<file path="src/rtl/mem_port_arbiter_pkg.sv">
// Shared definitions for the unified memory-port arbiter.
package mem_port_arbiter_pkg;

    localparam int unsigned DEF_ADDR_W = 32;
    localparam int unsigned DEF_DATA_W = 32;

    typedef enum logic [1:0] {
        IDLE  = 2'd0,
        GNT_D = 2'd1,
        GNT_I = 2'd2,
        RESP  = 2'd3
    } state_e;

endpackage

</file>
<file path="src/rtl/mem_port_arbiter_starve_counter.sv">
// Saturating up-counter with synchronous clear; counts data grants made while a fetch waits.
module mem_port_arbiter_starve_counter
    import mem_port_arbiter_pkg::*;
#(
    parameter int unsigned LIMIT = 4,
    parameter int unsigned W     = $clog2(LIMIT + 1)
) (
    input  logic         clk,
    input  logic         rst_n,
    input  logic         inc,
    input  logic         clr,
    output logic [W-1:0] count
);

    // Clear has priority; increment stops at LIMIT.
    always_ff @(posedge clk or negedge rst_n) begin
        if (!rst_n) begin
            count <= '0;
        end else if (clr) begin
            count <= '0;
        end else if (inc && (count != W'(LIMIT))) begin
            count <= count + W'(1);
        end
    end

endmodule

</file>
<file path="src/rtl/mem_port_arbiter.sv">
// Arbitrates one single-ported memory bus between instruction fetch and load/store.
// One outstanding transaction at a time: IDLE -> GNT_x -> RESP -> IDLE.
module mem_port_arbiter
    import mem_port_arbiter_pkg::*;
#(
    parameter int unsigned ADDR_W       = DEF_ADDR_W,
    parameter int unsigned DATA_W       = DEF_DATA_W,
    parameter int unsigned STARVE_LIMIT = 4
) (
    input  logic              clk,
    input  logic              rst_n,
    input  logic              ifetch_req,
    input  logic [ADDR_W-1:0] ifetch_addr,
    output logic [DATA_W-1:0] ifetch_rdata,
    output logic              ifetch_valid,
    output logic              stall_if,
    input  logic              dmem_read,
    input  logic              dmem_write,
    input  logic [ADDR_W-1:0] dmem_addr,
    input  logic [DATA_W-1:0] dmem_wdata,
    output logic [DATA_W-1:0] dmem_rdata,
    output logic              dmem_valid,
    output logic              stall_mem,
    output logic              bus_req,
    output logic              bus_we,
    output logic [ADDR_W-1:0] bus_addr,
    output logic [DATA_W-1:0] bus_wdata,
    input  logic              bus_ready,
    input  logic [DATA_W-1:0] bus_rdata
);

    localparam int unsigned CNT_W = $clog2(STARVE_LIMIT + 1);

    state_e            state;
    logic              dreq;
    logic              starved;
    logic              grant_d;
    logic              grant_i;
    logic              cnt_inc;
    logic              cnt_clr;
    logic [CNT_W-1:0]  starve_cnt;

    // Data normally wins; a waiting fetch wins once it has been passed over STARVE_LIMIT times.
    always_comb begin
        dreq    = dmem_read | dmem_write;
        starved = ifetch_req & (starve_cnt == CNT_W'(STARVE_LIMIT));
        grant_i = (state == IDLE) & ifetch_req & (~dreq | starved);
        grant_d = (state == IDLE) & dreq & ~starved;
        cnt_inc = grant_d & ifetch_req;
        cnt_clr = grant_i | (grant_d & ~ifetch_req);
    end

    mem_port_arbiter_starve_counter #(
        .LIMIT (STARVE_LIMIT),
        .W     (CNT_W)
    ) u_starve_counter (
        .clk   (clk),
        .rst_n (rst_n),
        .inc   (cnt_inc),
        .clr   (cnt_clr),
        .count (starve_cnt)
    );

    // Stalls release in the cycle the requester's valid is high.
    always_comb begin
        stall_if  = ifetch_req & ~ifetch_valid;
        stall_mem = dreq & ~dmem_valid;
    end

    // Transaction FSM with registered bus fields and response registers.
    always_ff @(posedge clk or negedge rst_n) begin
        if (!rst_n) begin
            state        <= IDLE;
            bus_req      <= 1'b0;
            bus_we       <= 1'b0;
            bus_addr     <= '0;
            bus_wdata    <= '0;
            ifetch_rdata <= '0;
            dmem_rdata   <= '0;
            ifetch_valid <= 1'b0;
            dmem_valid   <= 1'b0;
        end else begin
            case (state)
                IDLE: begin
                    if (grant_i) begin
                        state     <= GNT_I;
                        bus_req   <= 1'b1;
                        bus_we    <= 1'b0;
                        bus_addr  <= ifetch_addr;
                        bus_wdata <= '0;
                    end else if (grant_d) begin
                        // read&write together is illegal; it resolves as a write
                        state     <= GNT_D;
                        bus_req   <= 1'b1;
                        bus_we    <= dmem_write;
                        bus_addr  <= dmem_addr;
                        bus_wdata <= dmem_write ? dmem_wdata : '0;
                    end
                end
                GNT_D: begin
                    if (bus_ready) begin
                        state      <= RESP;
                        bus_req    <= 1'b0;
                        bus_we     <= 1'b0;
                        dmem_valid <= 1'b1;
                        if (!bus_we) begin
                            dmem_rdata <= bus_rdata;
                        end
                    end
                end
                GNT_I: begin
                    if (bus_ready) begin
                        state        <= RESP;
                        bus_req      <= 1'b0;
                        ifetch_valid <= 1'b1;
                        ifetch_rdata <= bus_rdata;
                    end
                end
                RESP: begin
                    state        <= IDLE;
                    ifetch_valid <= 1'b0;
                    dmem_valid   <= 1'b0;
                end
                default: begin
                    state <= IDLE;
                end
            endcase
        end
    end

endmodule

</file>
<file path="config.mk">
export PLATFORM = ihp-sg13g2
export DESIGN_NAME = mem_port_arbiter
export DESIGN_NICKNAME = d
export VERILOG_FILES = /design/src/rtl/mem_port_arbiter_pkg.sv /design/src/rtl/mem_port_arbiter_starve_counter.sv /design/src/rtl/mem_port_arbiter.sv
export SDC_FILE = /design/constraint.sdc
export NUM_CORES = 1
export LEC_CHECK = 0
export ABC_AREA = 0
export BUFFER_PORTS_ARGS = -buffer_cell sg13g2_buf_4
export CAP_MARGIN = 20
export CORE_ASPECT_RATIO = 0.7
export CORE_MARGIN = 35
export CORE_UTILIZATION = 44
export CTS_BUF_LIST = sg13g2_buf_16
export DETAILED_ROUTE_END_ITERATION = 10
export PLACE_DENSITY = 0.9
export SYNTH_ARGS = -nofsm -noshare
export SYNTH_HDL_FRONTEND = slang
export SYNTH_HIERARCHICAL = 1
export SYNTH_SLANG_ARGS = --single-unit
</file>
<file path="constraint.sdc">
create_clock -name clk -period 1.2 [get_ports clk]
set_input_delay 0.24 -clock clk [delete_from_list [all_inputs] [get_ports clk]]
set_output_delay 0.24 -clock clk [all_outputs]
set_load 0.02 [all_outputs]
</file>
==> results.txt, run 1 <==
----------------------------------------------------
[Finish]
  N_diodes ... 0
  Layout net count ... 1011
  Final standard cell count with taps included and fillers excluded ... 884
  Layout-stage area growth over the synthesis result ... 61.23%
  Fraction of final layout cells with drive strength greater than 1 ... 0.4072

[Timing]
  # setup viols final ... 0
  Transition time of the tightest slew-check pin ... 214.4 ps
  Pins over their fanout limit ... 1
  Time the worst path needs with I/O delays and setup ... 1171 ps
  Final number of hold-violating endpoints ... 0
  Final-report max-slew violation count ... 0
  Crit path setup slack, layout ... 28.89 ps
  Remaining max-slew budget at the tightest pin ... 0.9145
  Peak clock frequency supported by timing ... 853.9 MHz
  Worst slack on hold paths ... 130.8 ps
  Largest clock skew in the final design ... 7.719 ps
  Share of the clock period used by the worst path after layout ... 0.9759
  Setup TNS ... 0 ps

[Global routing]
  Global Route Metal3 Usage ... 0.1333
  First-pass GRT wire length ... 47.69 mm
  Global-route track usage on Metal2 ... 0.2198
  Metal4 Resource Use GR ... 0.001267
  Total gr overflow ... 0
  Busiest metal layer after global routing ... Metal2
  Overall fraction of global-route tracks in use ... 0.08623
  Initial antenna violation count ... 0
  Maximum number of pins on one net before global-route repair ... 17
  Number of global-route vias before repair ... 5430

[Die]
  Full die area ... 0.05108 sq mm
  Core Box Area ... 0.02311 sq mm
  DIE HEIGHT ... 199.9 microns
  Floorplan die width ... 255.5 microns
  Top Ports ... 268
  FP Rows ... 33
  Effective utilization at floorplan ... 0.4588
  Tap cells ... 0

[Clocking]
  Max H-tree Level ... 5
  CTS tree ... done
  Number of buffers inserted during clock tree synthesis ... 49
  Number of sinks driven by the clock tree ... 137
  Clock-pin slew of the registers on the worst-case setup and hold paths ... 20 ps
  Deepest clock path buffer count ... 3
  Clk Tree Root Cell ... sg13g2_buf_16
  Worst-Skew Late Latency ... 280 ps

[Setup path]
  Endpoint kind of the worst setup timing path ... flip-flop
  Startpoint-to-endpoint class of the critical path ... flip-flop to flip-flop
  Crit path required time ... 1350 ps
  Reg2Reg Launch Point ... state[1]
  Crit. Startpoint ... state[1]
  Crit-path max FO ... 8
  WP data arrival ... 1320 ps
  Startpoint type of the worst setup path ... flip-flop

[Placed design]
  Dpl cells ... 823
  Quantity of I/O buffers inserted on ports ... 267
  Pre-CTS setup slack ... 11.45 ps
  Final RePlAce weighted congestion ... 0.6142
  Post-DP HPWL ... 27.40 mm

[Yosys]
  Warnings, synthesis ... 4
  Primary FF master, synth ... sg13g2_dfrbpq_1
  Post-Syn Instances ... 502
  Synthesized area per cell ... 21.12 sq um
  Mapped cell area ... 0.01060 sq mm
  Synth Net Count ... 636
  Synthesized flop and latch total ... 137
  Fraction of the yosys area taken by sequential cells ... 0.6330
  Cell variety after synth ... 25

[Detailed routing]
  Wirelength, routed ... 34.05 mm
  Detailed Route Iter0 Violations ... 324
  Detailed-route via count ... 5075
  Pre-antenna DRT Iters ... 4
  Remaining number of nets flagged by the antenna check after routing ... 0
  Vias per cell ... 5.741
  Detail-routed net length per standard cell ... 38.51 microns
  Final routed DRC violation total ... 0

[Hold path]
  Start point of the worst min-delay path ... dmem_wdata[29]
  Path class of the lowest-slack min-delay path ... primary input to flip-flop

[Job]
  Max Cap Violations ... 0

[Pwr]
  Max rail drop VDD ... 12530 uV
  Power density relative to cell area ... 1453 mW/mm^2
  Static leakage ... 582.9 nW
  Final Power ... 24.84 mW

[Outcome]
  Violated checks ... fanout limit
  Result of the run ... finished with violations

----------------------------------------------------
-- metrics by stage --
| step | utilization | area, sq um |
|---|---|---|
| floorplan | - | 10600 |
| finish | 0.7397 | 17100 |
| detailed placement | 0.6394 | 14780 |
| global placement | 0.6394 | 14780 |
| global route | 0.7397 | 17100 |
| CTS | 0.7377 | 17050 |
-- cell usage in the layout, fill, tap and decap left out, drive strengths merged --
master	count
nor2b	2
a21oi	6
mux2	64
a22oi	2
nand3	3
nor2	9
o21ai	97
buf	407
inv	42
and2	1
nand3b	2
xor2	3
nor3	33
a21o	2
dfrbpq	137
nand2	70
nand2b	4
-- final cells by class --
cell class / instances / area [sq um]
flip-flops and latches: 137 / 6711
fillers: 875 / 6017
repair buffers: 358 / 4721
multi-input cells: 298 / 3211
clock buffers: 49 / 2223
inverters: 33 / 179.6
clock inverters: 9 / 48.99
-- worst paths after layout --
path,end,slack [ps],cells past startpoint
worst max-delay path,bus_addr[30],30,6
worst min-delay path,bus_wdata[29],130,3
max in group asynchronous,bus_addr[5],570,3
worst max register to register,bus_addr[30],30,6
min in group asynchronous,bus_wdata[4],190,1
worst min register to register,bus_wdata[13],280,2
-- worst max-delay path, stage by stage (launching register included) --
cell	delay, ps
sg13g2_dfrbpq_1	240
sg13g2_nor2_2	150
sg13g2_nor2b_1	180
sg13g2_buf_8	120
sg13g2_buf_2	140
sg13g2_o21ai_1	100
sg13g2_o21ai_1	100
-- registers in the layout, indices dropped and copies added, names as in the netlist, 2 cells and up --
register	count
bus_wdata	32
ifetch_rdata	32
dmem_rdata	32
u_starve_counter/count	3
bus_addr	32
state	2
-- where the power goes --
part	internal (mW)	switching [mW]	total (mW)
combinational	3.45	3.43	6.88
clock	5.93	2.00	7.93
sequential	9.13	0.898	10.0
-- routing by layer --
layer	routed length, microns	part of all wire
Metal4	827	0.024
Metal2	18640	0.55
Metal5	0	0
Metal3	14590	0.43
-- kinds of logic after synthesis --
| group | after synthesis | synth area share |
|---|---|---|
| XOR/XNOR | 3 | 0.004107 |
| flip-flops | 137 | 0.6330 |
| buffers and inverters | 67 | 0.06485 |
| AO/OA/AOI/OAI | 107 | 0.09308 |
| AND/OR/NAND/NOR | 124 | 0.09514 |
| multiplexers | 64 | 0.1099 |
-- synthesized netlist by cell type, types with 3 or more instances --
cell type	count	area [sq um]
sg13g2_dfrbpq_1	137	6711
sg13g2_o21ai_1	97	880.0
sg13g2_nand2_1	69	500.8
sg13g2_mux2_1	62	1125
sg13g2_inv_1	33	179.6
sg13g2_nor3_1	33	299.4
sg13g2_buf_2	18	163.3
sg13g2_buf_8	9	212.3
sg13g2_buf_4	6	87.09
sg13g2_nor2_1	6	43.55
sg13g2_a21oi_1	5	45.36
sg13g2_nand2b_1	3	27.22
sg13g2_nand3_1	3	27.22
sg13g2_nor2_2	3	32.66
sg13g2_xor2_1	3	43.55
-- timing repair --
| action | CTS | global route |
|---|---|---|
| endpoints found under the setup margin | 0 | 19 |
| setup buffers | 0 | 3 |
| resized for setup | 0 | 2 |
| hold endpoints to repair | 0 | 0 |
| hold buffers | 0 | 0 |
No activity file was read; power rests on OpenSTA's default activity.
==> run 2: changes to the inputs <==
--- a/config.mk
+++ b/config.mk
@@ -11,7 +11,6 @@
 export CORE_ASPECT_RATIO = 0.7
 export CORE_MARGIN = 35
 export CORE_UTILIZATION = 44
-export CTS_BUF_LIST = sg13g2_buf_16
 export DETAILED_ROUTE_END_ITERATION = 10
 export PLACE_DENSITY = 0.9
 export SYNTH_ARGS = -nofsm -noshare
==> results.txt, run 2 (same netlist as run 1, synthesis figures left out) <==
----------------------------------------------------
[Setup path]
  Chain of cells forming the critical path ... nor2_2, nand2_2, buf_4, buf_1, nor3_1, o21ai_1
  Crit path required time ... 1440 ps
  Critical-path cell with the highest stage delay ... sg13g2_dfrbpq_1
  Crit-path max cell delay ... 240 ps
  Worst reg-to-reg path cell count ... 6
  Startpoint type of the worst setup path ... flip-flop
  WP data arrival ... 1380 ps
  Crit-path max FO ... 8
  Startpoint-to-endpoint class of the critical path ... flip-flop to flip-flop
  Endpoint kind of the worst setup timing path ... flip-flop

[Detailed routing]
  Detail-routed net length per standard cell ... 37.75 microns
  Remaining number of nets flagged by the antenna check after routing ... 0
  Final routed DRC violation total ... 0
  Detailed-route via count ... 5076
  Wirelength, routed ... 33.30 mm
  Detailed Route Iter0 Violations ... 242
  Vias per cell ... 5.755
  Pre-antenna DRT Iters ... 4

[Global routing]
  Total gr overflow ... 0
  Overall fraction of global-route tracks in use ... 0.08409
  Maximum number of pins on one net before global-route repair ... 17
  Number of global-route vias before repair ... 5407
  Initial antenna violation count ... 0
  First-pass GRT wire length ... 46.72 mm

[Timing]
  Share of the clock period used by the worst path after layout ... 0.9448
  Setup TNS ... 0 ps
  Final-report max-slew violation count ... 0
  Largest clock skew in the final design ... 9.306 ps
  Time the worst path needs with I/O delays and setup ... 1134 ps
  Pins over their fanout limit ... 1
  Remaining max-slew budget at the tightest pin ... 0.9139
  Peak clock frequency supported by timing ... 882.0 MHz
  # setup viols final ... 0
  Transition time of the tightest slew-check pin ... 215.8 ps
  Final number of hold-violating endpoints ... 0
  Unrepaired setup endpoints after global routing ... true
  Crit path setup slack, layout ... 66.27 ps

[Hold path]
  Path class of the lowest-slack min-delay path ... primary input to flip-flop
  Number of cells on the worst hold path ... 3

[Finish]
  Commonest cells after routing, fill and taps aside ... sg13g2_buf_4 (271), sg13g2_dfrbpq_1 (137), sg13g2_o21ai_1 (97)
  N_diodes ... 0
  Layout net count ... 1009
  Layout-stage area growth over the synthesis result ... 54.31%
  Most common cell after layout, fill and taps aside ... sg13g2_buf_4
  Fraction of final layout cells with drive strength greater than 1 ... 0.4082
  Final standard cell count with taps included and fillers excluded ... 882

[Placed design]
  Dpl cells ... 823
  Pre-CTS setup slack ... 11.45 ps
  Quantity of I/O buffers inserted on ports ... 267
  Final RePlAce weighted congestion ... 0.6142
  Post-DP HPWL ... 27.40 mm

[Clocking]
  CTS tree ... done
  Clk Tree Root Cell ... sg13g2_buf_8
  Clock-pin slew of the registers on the worst-case setup and hold paths ... 30 ps
  Number of buffers inserted during clock tree synthesis ... 49
  Deepest clock path buffer count ... 3
  Hold buffer count at CTS ... 0
  Number of sinks driven by the clock tree ... 137
  Max H-tree Level ... 5
  Worst-Skew Late Latency ... 360 ps

[Die]
  Full die area ... 0.05108 sq mm
  Top Ports ... 268
  Effective utilization at floorplan ... 0.4588
  FP Rows ... 33
  Floorplan die width ... 255.5 microns
  Core Box Area ... 0.02311 sq mm
  Tap cells ... 0
  DIE HEIGHT ... 199.9 microns

[Outcome]
  Result of the run ... finished with violations
  Violated checks ... fanout limit

[Pwr]
  Static leakage ... 597.4 nW
  Max rail drop VDD ... 14470 uV
  Power density relative to cell area ... 1374 mW/mm^2

[Job]
  Max Cap Violations ... 0

----------------------------------------------------
run 2: cell type report:
class	instances	area [sq um]
fillers	966	6750
flip-flops and latches	137	6711
repair buffers	356	4707
multi-input cells	298	3211
clock buffers	49	1504
inverters	33	179.6
clock inverters	9	48.99
run 2: critical path, delay by kind of cell (launching register included):
family / cells / cell delay [ps]
AOI/OAI and AO/OA: 1 / 90
buffers and inverters: 2 / 270
DFF: 1 / 240
and+or+nand+nor: 3 / 420
run 2: per-layer routing:
metal | part of all wire | up-vias | track usage | wire (microns)
Metal5 | 0 | - | 0 | 0
Metal1 | - | 2566 | - | -
Metal3 | 0.43 | 89 | 0.1311 | 14340
Metal2 | 0.55 | 2421 | 0.2129 | 18400
Metal4 | 0.017 | 0 | 0.001267 | 555
run 2: stage by stage:
stage / instance area (sq um) / util / power, mW / hold slack (ps)
2_1_floorplan: 10600 / - / 13.05 / 309.6
3_3_place_gp: 14780 / 0.6394 / 16.66 / 275.2
3_5_place_dp: 14780 / 0.6394 / 16.86 / 278.7
4_1_cts: 16330 / 0.7066 / 22.59 / 37.39
5_1_grt: 16360 / 0.7080 / 23.35 / 24.23
6_report: 16360 / 0.7080 / 22.48 / 50.67
run 2: path summary, 6_finish.rpt:
kind | start | to | slack [ps]
setup reg to reg | state[1] | bus_addr[30] | 70
min in group asynchronous | rst_n | bus_wdata[4] | 110
hold / removal | dmem_wdata[23] | bus_wdata[23] | 50
setup / recovery | state[1] | bus_addr[30] | 70
max in group asynchronous | rst_n | bus_addr[6] | 650
hold reg to reg | bus_wdata[13] | bus_wdata[13] | 280
run 2: power by group:
| group | switching [mW] | total (mW) | internal [mW] |
|---|---|---|---|
| clock network | 1.66 | 5.62 | 3.97 |
| registers | 0.877 | 10.0 | 9.12 |
| logic | 3.41 | 6.85 | 3.44 |
| total | 5.94 | 22.5 | 16.5 |
run 2: what timing repair did:
item	in CTS	in global routing
endpoints found under the setup margin	0	17
gates resized for setup	0	2
setup buffers	0	1
endpoints found under the hold margin	0	0
==> run 3: changes to the inputs <==
--- a/config.mk
+++ b/config.mk
@@ -10,10 +10,10 @@
 export CAP_MARGIN = 20
 export CORE_ASPECT_RATIO = 0.7
 export CORE_MARGIN = 35
-export CORE_UTILIZATION = 44
+export CORE_UTILIZATION = 45
 export DETAILED_ROUTE_END_ITERATION = 10
 export PLACE_DENSITY = 0.9
+export SETUP_SLACK_MARGIN = 0.15
 export SYNTH_ARGS = -nofsm -noshare
 export SYNTH_HDL_FRONTEND = slang
-export SYNTH_HIERARCHICAL = 1
 export SYNTH_SLANG_ARGS = --single-unit
==> results.txt, run 3 <==
----------------------------------------------------
[Timing]
  Unrepaired setup endpoints after global routing ... true
  Final number of hold-violating endpoints ... 0
  Transition time of the tightest slew-check pin ... 228.8 ps
  Largest clock skew in the final design ... 7.527 ps
  Final-report max-slew violation count ... 0
  Time the worst path needs with I/O delays and setup ... 1120 ps
  Peak clock frequency supported by timing ... 893.2 MHz
  Remaining max-slew budget at the tightest pin ... 0.9088
  Pins over their fanout limit ... 1
  Share of the clock period used by the worst path after layout ... 0.9330
  # setup viols final ... 0

[Detailed routing]
  Final routed DRC violation total ... 0
  Detailed Route Iter0 Violations ... 388
  Remaining number of nets flagged by the antenna check after routing ... 0
  Vias per cell ... 5.873
  Metal2 Routed Length ... 16.92 mm
  Detailed-route via count ... 5603
  Routed length on Metal3 ... 18.79 mm
  Pre-antenna DRT Iters ... 4
  Detail-routed net length per standard cell ... 38.04 microns
  Total length of routed Metal4 wires ... 558 microns
  Wirelength, routed ... 36.29 mm

[Setup path]
  WP data arrival ... 1360 ps
  Reg-to-reg slack, setup ... 80 ps
  Crit. Startpoint ... state[1]
  Reg2Reg Launch Point ... state[1]
  Startpoint-to-endpoint class of the critical path ... flip-flop to flip-flop
  Crit path required time ... 1440 ps
  Endpoint kind of the worst setup timing path ... flip-flop
  Worst reg-to-reg path cell count ... 8
  Crit-path max FO ... 8
  Worst r2r dst ... bus_wdata[0]
  Critical-path cell with the highest stage delay ... sg13g2_dfrbpq_2
  Most used cell, CP ... sg13g2_buf_8
  Crit-path max cell delay ... 210 ps
  Chain of cells forming the critical path ... nor2_2, nand2b_2, buf_8, buf_8, buf_16, buf_2, nand2_1, o21ai_1
  Destination of the critical timing path ... bus_wdata[0]
  Startpoint type of the worst setup path ... flip-flop

[Finish]
  Most common cell after layout, fill and taps aside ... sg13g2_buf_4
  Commonest cells after routing, fill and taps aside ... sg13g2_buf_4 (282), sg13g2_dfrbpq_1 (131), sg13g2_o21ai_1 (72)
  Post-route cell area ... 0.01748 sq mm
  Layout-stage area growth over the synthesis result ... 56.63%
  Multi-input combinational cell area ... 0.003714 sq mm
  Finished Core Util ... 0.7228
  FILL cells ... 939
  N_diodes ... 0
  Fraction of final layout cells with drive strength greater than 1 ... 0.4140
  Layout net count ... 1081
  Sequential cell area in the final layout ... 0.006722 sq mm

[Yosys]
  Synth Net Count ... 688
  Most instantiated cells after synthesis ... sg13g2_dfrbpq_1 (137), sg13g2_o21ai_1 (72), sg13g2_nand2_1 (69), sg13g2_mux2_1 (64), sg13g2_a21oi_1 (41)
  Synthesized flop and latch total ... 137
  Fraction of the yosys area taken by sequential cells ... 0.6015
  Most common cell in the netlist ... sg13g2_dfrbpq_1
  Top-area cell type share of the netlist area ... 0.6015
  Synthesized area per cell ... 20.14 sq um
  Warnings, synthesis ... 1
  Post-Syn Instances ... 554
  Primary FF master, synth ... sg13g2_dfrbpq_1
  Cell variety after synth ... 24
  Library cell with the largest summed area after synthesis ... sg13g2_dfrbpq_1
  Synth area leaders ... sg13g2_dfrbpq_1 (60%), sg13g2_mux2_1 (10%), sg13g2_o21ai_1 (5.9%)
  Mapped cell area ... 0.01116 sq mm

[Clocking]
  Max H-tree Level ... 5
  Clk Tree Root Cell ... sg13g2_buf_8
  Hold buffer count at CTS ... 0
  Number of sinks driven by the clock tree ... 137
  Number of buffers inserted during clock tree synthesis ... 49
  Worst-Skew Late Latency ... 370 ps
  CTS tree ... done
  Deepest clock path buffer count ... 3
  Clock-pin slew of the registers on the worst-case setup and hold paths ... 30 ps

[Global routing]
  Total gr overflow ... 0
  Overall fraction of global-route tracks in use ... 0.08715
  Initial antenna violation count ... 0
  First-pass GRT wire length ... 49.96 mm
  Number of global-route vias before repair ... 6011
  Maximum number of pins on one net before global-route repair ... 17

[Job]
  Max Cap Violations ... 0

[Pwr]
  Max rail drop VDD ... 26130 uV
  Power density relative to cell area ... 1349 mW/mm^2
  Static leakage ... 626.5 nW
  Final Power ... 23.57 mW

[Die]
  Floorplan die width ... 258.2 microns
  Tap cells ... 0
  Effective utilization at floorplan ... 0.4614
  Core Box Area ... 0.02418 sq mm
  DIE HEIGHT ... 201.8 microns
  FP Rows ... 34
  Full die area ... 0.05209 sq mm
  Top Ports ... 268

[Outcome]
  Result of the run ... finished with violations
  Violated checks ... fanout limit

[Placed design]
  Quantity of I/O buffers inserted on ports ... 267
  Post-DP HPWL ... 29.00 mm
  DP Area ... 0.01551 sq mm
  Final RePlAce weighted congestion ... 0.6348

[Hold path]
  Path class of the lowest-slack min-delay path ... primary input to flip-flop

----------------------------------------------------
-- run 3: routing by layer --
layer / share of wire / vias up / GRT usage
Metal4: 0.015 / 2 / 0.0008061
Metal3: 0.52 / 118 / 0.1651
Metal5: 0.00028 / - / 0
Metal2: 0.47 / 2655 / 0.1836
Metal1: - / 2828 / -
-- run 3: power by group --
group | internal, mW | total [mW] | switching (mW)
Combinational | 4.07 | 7.98 | 3.91
Sequential | 9.05 | 9.94 | 0.896
Clock | 3.97 | 5.65 | 1.68
-- run 3: worst min-delay path by stage --
stage          slack [ps]                       from                         to  cells after the start
3_5_place_dp          280               bus_wdata[1]               bus_wdata[1]                      2
5_1_grt                10             dmem_wdata[28]              bus_wdata[28]                      3
6_report               40             dmem_wdata[29]              bus_wdata[29]                      3
4_1_cts                30              dmem_addr[17]               bus_addr[17]                      3
3_3_place_gp          280              bus_wdata[16]              bus_wdata[16]                      2
2_1_floorplan         290  u_starve_counter.count[2]  u_starve_counter.count[2]                      2
-- run 3: what timing repair did --
action,4_1_cts,5_1_grt
resized for setup,12,50
setup endpoints to repair,72,92
pin swaps,2,6
setup buffers,4,11
-- run 3: critical path: cells and delay by family, from the launching register on --
kind / cells / cell delay, ps
DFF: 1 / 210
buffers and inverters: 4 / 360
and+or+nand+nor: 3 / 350
AOI/OAI and AO/OA: 1 / 70
-- run 3: metrics by stage --
stage          instances  setup slack [ps]  setup TNS (ps)  hold WS [ps]
2_1_floorplan        554             215.3               0         291.5
3_3_place_gp         880             34.60               0         275.5
3_5_place_dp         881            -155.7          -846.0         282.0
4_1_cts              943             128.1               0         29.77
5_1_grt              954             65.42               0         9.994
6_report             954             80.45               0         41.98
-- run 3: cell families (layout without fill, tap and decap cells) --
| kind of cell | after synthesis | in the layout | share of synthesized area |
|---|---|---|---|
| AOI/OAI and AO/OA | 147 | 147 | 0.1253 |
| and+or+nand+nor | 124 | 124 | 0.1007 |
| DFF | 137 | 137 | 0.6015 |
| muxes | 64 | 64 | 0.1041 |
| buffers and inverters | 82 | 482 | 0.06846 |
-- run 3: area by class of cell --
type,count,area share
Clock buffer,49,0.08606
Inverter,35,0.01090
Clock inverter,9,0.002803
Sequential cell,137,0.3846
Multi-Input combinational cell,335,0.2125
Timing Repair Buffer,389,0.3031
